### config.mk
export PLATFORM = ihp-sg13g2
export DESIGN_NAME = z80_ixiy_mem_sequencer
export DESIGN_NICKNAME = d
export VERILOG_FILES = /design/src/rtl/z80_seq_pkg.sv /design/src/rtl/z80_ixiy_mem_sequencer.sv
export SDC_FILE = /design/constraint.sdc
export NUM_CORES = 1
export LEC_CHECK = 0
export BUFFER_PORTS_ARGS = -buffer_cell sg13g2_buf_2
export CAP_MARGIN = 20
export CELL_PAD_IN_SITES_DETAIL_PLACEMENT = 0
export CELL_PAD_IN_SITES_GLOBAL_PLACEMENT = 1
export CORE_MARGIN = 20
export CORE_UTILIZATION = 43
export DETAILED_ROUTE_END_ITERATION = 6
export GPL_ROUTABILITY_DRIVEN = 1
export PLACE_DENSITY = 0.88
export SYNTH_ARGS = -nofsm -noshare
export SYNTH_HDL_FRONTEND = slang
export SYNTH_SLANG_ARGS = --single-unit
### constraint.sdc
create_clock -name clk -period 2.26 [get_ports clk]
set_input_delay 0.339 -clock clk [delete_from_list [all_inputs] [get_ports clk]]
set_output_delay 0.339 -clock clk [all_outputs]
set_load 0.02 [all_outputs]
### src/rtl/z80_seq_pkg.sv
// rtl/z80_seq_pkg.sv - shared types and helpers for the indexed load/store sequencer
package z80_seq_pkg;

    typedef enum logic [2:0] {
        S_IDLE = 3'd0,
        S_DISP = 3'd1,
        S_ADDR = 3'd2,
        S_MEM  = 3'd3,
        S_WB   = 3'd4,
        S_RET  = 3'd5
    } seq_state_t;

    localparam logic [3:0] REG_IX = 4'd8;
    localparam logic [3:0] REG_IY = 4'd9;

    function automatic logic [15:0] disp_ext(input logic [7:0] d, input logic signed_mode);
        return signed_mode ? {{8{d[7]}}, d} : {8'h00, d};
    endfunction

endpackage

### src/rtl/z80_ixiy_mem_sequencer.sv
// rtl/z80_ixiy_mem_sequencer.sv - LD (IX/IY+d),r and LD r,(IX/IY+d) multi-cycle sequencer
module z80_ixiy_mem_sequencer
    import z80_seq_pkg::*;
#(
    parameter bit DISP_SIGNED = 1'b0
) (
    input  logic        clk,
    input  logic        reset_n,
    input  logic        start,
    output logic        idle,
    input  logic        insn_iy,
    input  logic        insn_store,
    input  logic [2:0]  insn_r,
    input  logic [15:0] pc_in,
    output logic [3:0]  reg1_rnum,
    input  logic [15:0] reg1_rdata,
    output logic [3:0]  reg2_rnum,
    input  logic [15:0] reg2_rdata,
    output logic        reg_wr,
    output logic [3:0]  reg_wnum,
    output logic [7:0]  reg_wdata,
    output logic        mem_valid,
    output logic        mem_we,
    output logic [15:0] mem_addr,
    output logic [7:0]  mem_wdata,
    input  logic        mem_ready,
    input  logic [7:0]  mem_rdata,
    output logic        retire,
    output logic [15:0] retire_pc,
    output logic [15:0] retire_addr,
    output logic        illegal
);

    seq_state_t  state, state_nx;
    logic        iy_q, store_q, illegal_q;
    logic [2:0]  r_q;
    logic [15:0] pc_q, ea_q;
    logic [7:0]  d_q, byte_q;
    logic        accept;
    logic        unused_hi;

    // Only the low byte of the data register is ever stored.
    assign unused_hi = ^reg2_rdata[15:8];
    assign accept    = (state == S_IDLE) && start && (insn_r != 3'b110);

    always_ff @(posedge clk or negedge reset_n) begin
        if (!reset_n) begin
            state     <= S_IDLE;
            iy_q      <= 1'b0;
            store_q   <= 1'b0;
            r_q       <= 3'd0;
            pc_q      <= 16'h0000;
            d_q       <= 8'h00;
            ea_q      <= 16'h0000;
            byte_q    <= 8'h00;
            illegal_q <= 1'b0;
        end else begin
            state     <= state_nx;
            illegal_q <= (state == S_IDLE) && start && (insn_r == 3'b110);
            if (accept) begin
                iy_q    <= insn_iy;
                store_q <= insn_store;
                r_q     <= insn_r;
                pc_q    <= pc_in;
            end
            if (state == S_DISP && mem_ready) begin
                d_q <= mem_rdata;
            end
            if (state == S_ADDR) begin
                ea_q <= reg1_rdata + disp_ext(d_q, DISP_SIGNED);
                if (store_q) begin
                    byte_q <= reg2_rdata[7:0];
                end
            end
            if (state == S_MEM && mem_ready && !store_q) begin
                byte_q <= mem_rdata;
            end
        end
    end

    always_comb begin
        state_nx    = state;
        idle        = 1'b0;
        reg1_rnum   = 4'd0;
        reg2_rnum   = 4'd0;
        reg_wr      = 1'b0;
        reg_wnum    = 4'd0;
        reg_wdata   = 8'h00;
        mem_valid   = 1'b0;
        mem_we      = 1'b0;
        mem_addr    = 16'h0000;
        mem_wdata   = 8'h00;
        retire      = 1'b0;
        retire_pc   = 16'h0000;
        retire_addr = 16'h0000;
        illegal     = illegal_q;
        case (state)
            S_IDLE: begin
                idle = 1'b1;
                if (accept) state_nx = S_DISP;
            end
            S_DISP: begin
                mem_valid = 1'b1;
                mem_addr  = pc_q + 16'd2;
                if (mem_ready) state_nx = S_ADDR;
            end
            S_ADDR: begin
                reg1_rnum = iy_q ? REG_IY : REG_IX;
                reg2_rnum = store_q ? {1'b0, r_q} : 4'd0;
                state_nx  = S_MEM;
            end
            S_MEM: begin
                mem_valid = 1'b1;
                mem_we    = store_q;
                mem_addr  = ea_q;
                mem_wdata = store_q ? byte_q : 8'h00;
                if (mem_ready) state_nx = store_q ? S_RET : S_WB;
            end
            S_WB: begin
                reg_wr    = 1'b1;
                reg_wnum  = {1'b0, r_q};
                reg_wdata = byte_q;
                state_nx  = S_RET;
            end
            S_RET: begin
                retire      = 1'b1;
                retire_pc   = pc_q + 16'd3;
                retire_addr = ea_q;
                state_nx    = S_IDLE;
            end
            default: state_nx = S_IDLE;
        endcase
    end

endmodule

### Yosys cells after proc, flatten, opt, wreduce, memory -nomap -nowiden

Index checks and enable logic that the tools add are counted.
W data, S select, Z words.

| storage, ports and cells | value |
|---|---|
| bits in writable memories | 0 |
| bits in registers | 57 |
| memories | 0 |
| output and inout bits | 82 |
| logic and storage cells | 59 |
| bits in latches | 0 |
| bits in read-only memories | 0 |
| input port bits | 65 |

| cells by class | value |
|---|---|
| multipliers | 0 |
| mux-type cells | 24 |
| divide/modulo/power cells | 0 |
| shift-type cells | 0 |
| $lt $le $gt $ge | 0 |
| reduce and logical (&&, ||, !) cells | 13 |
| add/subtract/negate cells | 3 |
| equality and inequality tests | 10 |
| bitwise gates (word level) | 0 |

Operator list:

| cell | number |
|---|---|
| $mux W8 | 6 |
| $add A16 B2 Y16 const B | 2 |
| $mux W16 | 2 |
| $pmux W16 S2 | 1 |
| $mux W3 | 6 |
| $add A16 B8 Y16 | 1 |
| $pmux W3 S5 | 1 |
| $eq A3 B3 Y1 const B | 3 |
| $mux W1 | 7 |
| $eq A3 B2 Y1 const B | 2 |
| $logic_and A1 B1 Y1 | 6 |
| $ne A2 B2 Y1 const B | 3 |
| $mux W4 | 1 |
| $reduce_bool A2 Y1 | 2 |
| $eq A3 B1 Y1 const B | 1 |
| $logic_not A3 Y1 | 1 |
| $ne A3 B3 Y1 const B | 1 |
| $reduce_and A3 Y1 | 1 |
| $reduce_and A2 Y1 | 1 |
| $reduce_or A2 Y1 | 1 |
| $logic_not A1 Y1 | 1 |

### Logic depth before layout (Yosys ltp)

Gate-level depths: netlist of run 1.

| depth | value |
|---|---|
| word-level depth | 5 |
| depth in mapped cells | 10 |
| depth with buffers taken out | 7 |

### Worst setup path after synthesis of run 1

OpenSTA, ideal clock, no wires.

| timing | value |
|---|---|
| kind | reg-to-output |
| from | register pc_q[1] |
| to | output port retire_pc[14] |
| buffers on the path | 2 |
| data required time | 1.921 ns |
| arrival | 1.176 ns |
| path slack | 0.745 ns |
| cell stages (with the launch flop) | 9 |
| cell sequence | dfrbpq_1 buf_16 or2_2 buf_8 nand4_1 nor4_2 nand2_1 xor2_1 nor2_1 |

| on the way | value |
|---|---|
| word-level cells in the longest chain between the ends | 2 |

RTL lines:

| what | RTL line | RTL |
|---|---|---|
| start: declaration | z80_ixiy_mem_sequencer.sv:37 | `logic [15:0] pc_q, ea_q;` |
| start signal: assignment | z80_ixiy_mem_sequencer.sv:64 | `pc_q <= pc_in;` |
| $add A16 B2 Y16 | z80_ixiy_mem_sequencer.sv:127 | `retire_pc = pc_q + 16'd3;` |
| $mux W16 | z80_ixiy_mem_sequencer.sv:97 | `case (state)` |
| end: declaration | z80_ixiy_mem_sequencer.sv:29 | `output logic [15:0] retire_pc,` |

Every way passes these cells.

### Worst setup path after layout of run 1

| timing | value |
|---|---|
| from | register pc_q[5] |
| to | output port retire_pc[15] |

The elaborated chain is that of the path after synthesis.

==> impl_metrics.yaml, run 1 <==
worst_setup_path:
  cp_max_fo: 5
  cp-end-kind: "output port"
  cpMostUsedCell: "nand3_1"
  rr_worst_depth: 8
  criticalPathCategory: "reg2out"
  cp_slowest_stage_delay_ps: 230
  required_ps: 1920
  r2r_setup_slack_ps: 660
  crit_family: "simple AND/OR/NAND/NOR gates"
  cp.arrival_ps: 1720
  startpoint_type: "flop"
  reg2reg_from: "state[1]"
  crit_chain: "buf_1, and4_1, nand3_1, nor4_2, nand3_1, xor2_1, nor2_2, buf_2"
  critical-path-slowest-cell: "dfrbpq_1"
  r2r-end: "pc_q[9]"
  critPathBufInv: 2
sta:
  whs_ps: 167.2
  fin_tns_setup_ps: 0
  relSlewSlack: 0.7913
  rsz0062_at_grt: "false"
  worstMarginPinSlew_ps: 523.3
  fin_crit_sh: 0.9092
  setup_viol: 0
  post-route-min-period_ps: 2055
  clock.fmax_mhz: 486.7
  hold_violations: 0
  skew_ps: 3.721
  drv_fanout: 1
  drv_slew: 0
final_layout:
  stdcell_count: 635
  antenna_cells: 0
  finish.net_count: 695
  area_growth_pct: 20.44
  drive_above_1_share: 0.2535
  fin_util: 0.5351
  nFillCells: 938
  fin_area_um2: 8522
route:
  wl_per_cell_um: 25.45
  remaining_drc_errors: 0
  wl_um: 16160
  drt-vias-per-instance: 5.569
  num_vias: 3536
  ant_nets: 0
  drt_pass1_iterations: 4
  initialDrtViolationCount: 124
cts:
  cts-resized-gates: 0
  path_clk_slew_ps: 30
  root_buffer: "buf_4"
  postCtsSetupBuffers: 0
  htree_levels: 4
  cts_buffer_depth: 2
  cts_tree: "done"
  clkLatencyLatePin_ps: 330
  clock_sinks: 57
  cts_hold_buf: 0
  numCtsBuffers: 17
yosys:
  syn_inst: 480
  syn_avg_cell_area_um2: 14.74
  synth_area_leaders: "dfrbpq_1, nand2_1, xnor2_1"
  yosys.area.top_type: "dfrbpq_1"
  synthXorXnorAreaFrac: 0.1026
  yosysTopAreaCellShare: 0.3946
  synth_comb_area_leader: "simple AND/OR/NAND/NOR gates"
  synth_compound_area_frac: 0.09739
  ys_ff_latch: 57
  seq_area_frac_synth: 0.3946
  ys_warn_count: 1
  synth_cell_types: 36
  synthMuxAreaShare: 0.05923
  synth_most_common_cell: "nand2_1"
  syn_area_um2: 7076
  synth_common_cells: "nand2_1, dfrbpq_1, and2_1"
  synthFlopType: "dfrbpq_1"
  synth_simple_gate_area_frac: 0.2618
power:
  leakage_nw: 508.0
  peakVddDrop_mv: 6.574
  switching_share: 0.3370
  p_int_w: 0.003449
  clkPwrFrac: 0.162
  p_seq_frac: 0.461
  power_density_nw_per_um2: 610.5
  combPwrFrac: 0.377
  p_switching_w: 0.001753
grt:
  grt_pass1_wl_um: 24090
  grt_usage: 0.07622
  first_global_vias: 3714
  grt_antenna_before_repair: 0
  grt_max_degree: 17
  grt_overflow: 0
outcome:
  violations: "max-fanout violations"
  run_status: "finished with violations"
die:
  fp.coreArea_um2: 15930
  die_y_um: 168.3
  io_pins: 147
  fp-row-count: 33
  dieArea_um2: 28320
  fp.dieW_um: 168.3
  tap_cells: 0
  initial_utilization: 0.4443
placed_design:
  place_congestion: 0.5764
  dpl_cell_area_um2: 8092
  dpl.hpwl_um: 13510
  io_buffers: 134
  placed_cells: 611
hold_path:
  holdPathStages: 3
  hp-class: "in2reg"
  hold_start: "reg2_rdata[3]"
  min_to: "byte_q[3]"
run:
  cap_violations: 0
==> metrics by stage <==
step,power (W),setup slack (ps)
2_1_floorplan,0.003896,744.9
3_3_place_gp,0.004328,577.3
3_5_place_dp,0.004382,543.3
4_1_cts,0.005240,186.1
5_1_grt,0.005514,53.84
6_report,0.005203,205.2
==> worst max-delay path by stage <==
stage | startpoint | endpoint | slack (ps) | cells after the start
2_1_floorplan | pc_q[1] | retire_pc[14] | 740 | 8
3_3_place_gp | pc_q[5] | retire_pc[15] | 580 | 8
3_5_place_dp | pc_q[5] | retire_pc[15] | 540 | 8
4_1_cts | pc_q[5] | retire_pc[15] | 190 | 8
5_1_grt | pc_q[5] | retire_pc[15] | 50 | 8
6_report | pc_q[5] | retire_pc[15] | 210 | 8
==> flip-flops by register name, summed over array words and instances, names as in the netlist <==
signal / cells
iy_q: 1
pc_q: 16
d_q: 8
illegal: 1
byte_q: 8
store_q: 1
r_q: 3
state: 3
ea_q: 16
==> power groups by stage <==
stage	Sequential, W	Clock [W]	Combinational, W
4_1_cts	0.00240	0.000859	0.00198
3_5_place_dp	0.00241	0	0.00197
2_1_floorplan	0.00223	0	0.00167
5_1_grt	0.00246	0.000901	0.00216
6_report	0.00240	0.000843	0.00196
3_3_place_gp	0.00239	0	0.00194
==> logic make-up (layout without fill, tap and decap cells) <==
group / Yosys count / count (layout)
and+or+nand+nor: 219 / 219
AOI/OAI and AO/OA: 69 / 69
buffers and inverters: 61 / 213
DFF: 57 / 57
xor gates and xnor gates: 50 / 50
muxes: 23 / 23
other: 1 / 4
==> worst reg2reg max path: cells and delay by family (launching register included) <==
| family | cells | stage delay (ps) |
|---|---|---|
| multiplexers | 1 | 180 |
| buffers and inverters | 4 | 630 |
| AND/OR/NAND/NOR | 3 | 440 |
| flip-flops | 1 | 230 |
==> per-layer routing <==
metal / share of wire / routed length [µm] / up-vias / track usage
Metal1: - / - / 1913 / -
Metal2: 0.50 / 8158 / 1584 / 0.1773
Metal3: 0.48 / 7798 / 39 / 0.1323
Metal4: 0.013 / 205 / 0 / 0
Metal5: 0 / 0 / - / 0
==> cell type report <==
cell class                      count  area (µm²)  area share
Multi-Input combinational cell    361        3687      0.4326
Sequential cell                    57        2792      0.3277
Timing Repair Buffer              169        1471      0.1727
Clock buffer                       17       391.9     0.04599
Inverter                           20       112.5     0.01320
Clock inverter                      7       38.10    0.004471
Tie cell                            4       29.03    0.003406
==> cells in the final DEF (no fill, tap or decap), types with 2 or more instances in the layout <==
cell type,Yosys,final
inv_2,2,2
xnor2_1,32,32
nand2_1,73,73
nor3_1,9,9
nor4_2,2,2
nand2_2,2,2
and4_1,3,3
nor2_1,42,42
and3_1,2,2
mux2_1,22,22
a21oi_1,24,24
dfrbpq_1,57,57
a221oi_1,7,7
buf_1,19,34
a22oi_1,10,10
nor2b_1,7,7
xor2_1,18,18
o21ai_1,26,26
nand2b_1,4,4
inv_1,18,25
and2_1,44,44
buf_8,6,16
nand4_1,4,4
buf_2,12,135
or2_1,3,3
tielo,1,4
a21o_1,2,2
nand3_1,19,19
Note: power is estimated with default switching activity, not from simulation.
==> run 2: changes to the inputs <==
CORE_MARGIN = unset   (was 20)
==> run 2 against run 1 <==
The flow still finishes with violations (max-fanout violations). Setup slack got worse by 19 ps. Maximum frequency fell by 0.90%. Via count fell by 0.34%. Cell area rose by 0.36%. Largest cell class unchanged.
==> impl_metrics.yaml, run 2 (synthesized netlist as in run 1, its figures left out) <==
cts:
  postCtsSetupBuffers: 0
  cts_buffer_depth: 2
  cts_tree: "done"
  numCtsBuffers: 17
  clkLatencyLatePin_ps: 330
  cts_hold_buf: 0
  cts-resized-gates: 0
  root_buffer: "buf_4"
  path_clk_slew_ps: 30
  htree_levels: 4
  clock_sinks: 57
route:
  drt-vias-per-instance: 5.515
  num_vias: 3524
  initialDrtViolationCount: 125
  wl_um: 15850
  drt_pass1_iterations: 4
  remaining_drc_errors: 0
  wl_per_cell_um: 24.80
  ant_nets: 0
outcome:
  run_status: "finished with violations"
  violations: "max-fanout violations"
sta:
  drv_slew: 0
  skew_ps: 6.897
  post-route-min-period_ps: 2074
  fin_crit_sh: 0.9175
  fin_tns_setup_ps: 0
  whs_ps: 174.2
  hold_violations: 0
  setup_viol: 0
  clock.fmax_mhz: 482.3
  relSlewSlack: 0.7995
  drv_fanout: 1
  rsz0062_at_grt: "false"
  worstMarginPinSlew_ps: 502.8
final_layout:
  biggestRegsByFlops: "ea_q: 16 flops, pc_q: 16 flops"
  area_growth_pct: 20.87
  layout_commonest_cell: "buf_2"
  drive_above_1_share: 0.2535
  final_cell_mix: "buf_2, nand2_1, dfrbpq_1, and2_1, nor2_1"
  antenna_cells: 0
  nFillCells: 950
  finish.net_count: 699
  fin_area_um2: 8553
worst_setup_path:
  critical-path-slowest-cell: "nor4_2"
  cp_max_fo: 8
  startpoint_type: "flop"
  cp_slowest_stage_delay_ps: 290
  cp.arrival_ps: 1730
  crit_chain: "buf_1, nand4_1, nor4_2, nand4_1, xor2_1, a21oi_1, buf_2"
  cp-end-kind: "output port"
  criticalPathCategory: "reg2out"
  required_ps: 1920
  cpMostUsedCell: "nand4_1"
power:
  p_total_w: 0.005232
  power_density_nw_per_um2: 611.7
  peakVddDrop_mv: 17.88
  leakage_nw: 506.5
grt:
  grt_usage: 0.08089
  grt_max_degree: 17
  first_global_vias: 3758
  grt_antenna_before_repair: 0
  grt_pass1_wl_um: 24420
  grt_overflow: 0
die:
  dieArea_um2: 26660
  fp.dieW_um: 163.3
  tap_cells: 0
  die_y_um: 163.3
  initial_utilization: 0.4443
  fp.coreArea_um2: 15930
  fp-row-count: 33
  io_pins: 147
placed_design:
  dpl.hpwl_um: 13210
  io_buffers: 134
  place_congestion: 0.5615
  dpl_cell_area_um2: 8123
hold_path:
  hp-class: "in2reg"
run:
  cap_violations: 0
-- run 2: cell count changes in the layout (fill, tap and decap cells not counted) --
cell,before,now
buf_1,34,37
buf_2,135,136
-- run 2: path summary, 6_finish.rpt --
check | from | to | slack, ps | cells past startpoint
max | pc_q[1] | mem_addr[15] | 190 | 7
min reg2reg | ea_q[2] | ea_q[2] | 300 | 2
max in group asynchronous | reset_n | pc_q[13] | 1460 | 4
max reg2reg | state[1] | pc_q[15] | 640 | 8
min in group asynchronous | reset_n | ea_q[4] | 230 | 1
min | reg2_rdata[6] | byte_q[6] | 170 | 3
-- run 2: critical path: cells and delay by family (launching register included) --
kind	cells	cell delay [ps]
compound gates	1	90
flops	1	180
simple gates	3	750
xor+xnor	1	130
buf+inv	2	280
-- run 2: final cells by class --
type	count	area [µm²]	share of cell area
Multi-Input combinational cell	361	3687	0.4311
Timing Repair Buffer	173	1502	0.1756
Clock buffer	17	391.9	0.04582
Tie cell	4	29.03	0.003394
Inverter	20	112.5	0.01315
Sequential cell	57	2792	0.3265
Clock inverter	7	38.10	0.004455
-- run 2: stage by stage --
stage	cells	worst slack, ps	utilization
2_1_floorplan	483	744.9	-
3_3_place_gp	615	541.8	0.5100
3_5_place_dp	615	516.1	0.5100
4_1_cts	639	159.9	0.5370
5_1_grt	639	1.366	0.5370
6_report	639	186.5	0.5370
-- run 2: report_power, final --
group	switching [W]	total (W)	internal, W
Clock	0.000305	0.000846	0.000541
Sequential	0.000345	0.00239	0.00205
Combinational	0.00112	0.00199	0.000868
-- run 2: routing by layer --
metal	global-route usage	vias up	wire length [µm]
Metal1	-	1928	-
Metal2	0.1946	1584	8269
Metal3	0.1350	12	7539
Metal4	0	0	40
Metal5	0	-	0
==> run 3: changes to the inputs <==
clock period = 2.5 ns   (was 2.26 ns; I/O delays follow)
==> run 3 against run 2 <==
The run still ends with max-fanout violations unresolved. Sequential cell count unchanged. Worst hold slack better by 32 ps. Power decreased by 9.7%. Global-route usage rose by 0.064 points. Critical path type unchanged. Critical endpoint is now retire_pc[15]. Largest cell class unchanged.
==> impl_metrics.yaml, run 3 (synthesized netlist as in run 1, its figures left out) <==
sta:
  skew_ps: 3.495
  fin_tns_setup_ps: 0
  fin_crit_sh: 0.8480
  setup_viol: 0
  clock.fmax_mhz: 471.7
  hold_violations: 0
  whs_ps: 206.2
  post-route-min-period_ps: 2120
  drv_fanout: 1
  rsz0062_at_grt: "false"
  relSlewSlack: 0.7963
  drv_slew: 0
  worstMarginPinSlew_ps: 510.7
power:
  peakVddDrop_mv: 11.10
  p_seq_frac: 0.458
  p_int_w: 0.003124
  p_switching_w: 0.001598
  combPwrFrac: 0.380
  power_density_nw_per_um2: 552.7
  clkPwrFrac: 0.162
  switching_share: 0.3384
  leakage_nw: 514.3
die:
  fp-row-count: 33
  tap_cells: 0
  die_y_um: 163.3
  initial_utilization: 0.4443
  fp.dieW_um: 163.3
  fp.coreArea_um2: 15930
  io_pins: 147
  dieArea_um2: 26660
cts:
  cts_tree: "done"
  postCtsSetupBuffers: 0
  root_buffer: "buf_4"
  numCtsBuffers: 17
  path_clk_slew_ps: 30
  clkLatencyLatePin_ps: 330
  cts-resized-gates: 0
  htree_levels: 4
  cts_hold_buf: 0
  cts_buffer_depth: 2
  clock_sinks: 57
placed_design:
  io_buffers: 134
  dpl_cell_area_um2: 8114
  dpl.hpwl_um: 13240
  place_congestion: 0.5646
  placed_cells: 614
outcome:
  run_status: "finished with violations"
  violations: "max-fanout violations"
worst_setup_path:
  r2r-end: "pc_q[13]"
  crit_chain: "buf_1, or2_2, nand4_1, nor4_2, nand3_1, xor2_1, nor2_2, buf_2"
  crit_family: "simple AND/OR/NAND/NOR gates"
  reg2reg_from: "state[1]"
  cp_max_fo: 8
  cp-end-kind: "output port"
  required_ps: 2120
  r2r_setup_slack_ps: 910
  criticalPathCategory: "reg2out"
  rr_worst_depth: 8
  cp_slowest_stage_delay_ps: 280
  critical-path-slowest-cell: "nand4_1"
  critPathBufInv: 2
  cp.arrival_ps: 1750
  startpoint_type: "flop"
  cp.depth: 8
grt:
  grt_max_degree: 17
  grt_pass1_wl_um: 24530
  grt_usage: 0.08153
  grt_overflow: 0
  grt_antenna_before_repair: 0
  first_global_vias: 3757
route:
  initialDrtViolationCount: 172
  drt-vias-per-instance: 5.610
  wl_um: 15960
  ant_nets: 0
  drt_pass1_iterations: 5
  wl_per_cell_um: 25.02
  num_vias: 3579
  remaining_drc_errors: 0
run:
  cap_violations: 0
final_layout:
  stdcell_count: 638
  area_growth_pct: 20.74
  antenna_cells: 0
  layout_commonest_cell: "buf_2"
  layout.area.seq_um2: 2792
  fin_util: 0.5365
  biggestRegsByFlops: "ea_q: 16 flops, pc_q: 16 flops"
  multiInputGateArea_um2: 3687
  drive_above_1_share: 0.2524
  final_cell_mix: "buf_2, nand2_1, dfrbpq_1, and2_1, nor2_1"
  fin_area_um2: 8544
  nFillCells: 905
  finish.net_count: 698
hold_path:
  hold_start: "reg2_rdata[6]"
  holdPathStages: 3
  hp-class: "in2reg"
  min_to: "byte_q[6]"
## run 3: how the worst max path moves through the flow
| stage | start | end |
|---|---|---|
| after floorplan | pc_q[1] | retire_pc[14] |
| after global placement | pc_q[1] | retire_pc[15] |
| after detailed placement | pc_q[1] | retire_pc[15] |
| after CTS | pc_q[2] | mem_addr[15] |
| after global routing | pc_q[1] | retire_pc[15] |
| final | pc_q[1] | retire_pc[15] |
## run 3: power by group through the flow
| stage | logic (W) | clock network [W] | registers, W |
|---|---|---|---|
| floorplan | 0.00151 | 0 | 0.00201 |
| global placement | 0.00176 | 0 | 0.00215 |
| detailed placement | 0.00179 | 0 | 0.00218 |
| CTS | 0.00180 | 0.000778 | 0.00217 |
| global route | 0.00198 | 0.000822 | 0.00222 |
| finish | 0.00179 | 0.000763 | 0.00216 |
## run 3: per-stage QoR
stage	power [W]	worst slack, ps
after floorplan	0.003522	948.9
after global placement	0.003912	748.8
after detailed placement	0.003967	734.7
after CTS	0.004747	368.4
after global routing	0.005022	192.8
final	0.004722	379.9
## run 3: per-layer routing
metal / routed length (µm) / global-route usage / up-vias
Metal5: 0 / 0 / -
Metal4: 297 / 0.0006894 / 0
Metal3: 7502 / 0.1362 / 62
Metal2: 8161 / 0.1953 / 1594
Metal1: - / - / 1923
## run 3: area by class of cell
type,instances,area share
Multi-Input combinational cell,361,0.4315
Sequential cell,57,0.3268
Timing Repair Buffer,172,0.1748
Clock buffer,17,0.04587
Inverter,20,0.01317
Clock inverter,7,0.004460
Tie cell,4,0.003398
## run 3: worst reg2reg max path: cells and delay by family (launching register included)
family / cells / stage delay (ps)
flip-flops: 1 / 220
AND/OR/NAND/NOR: 3 / 450
multiplexers: 1 / 180
buffers and inverters: 4 / 630
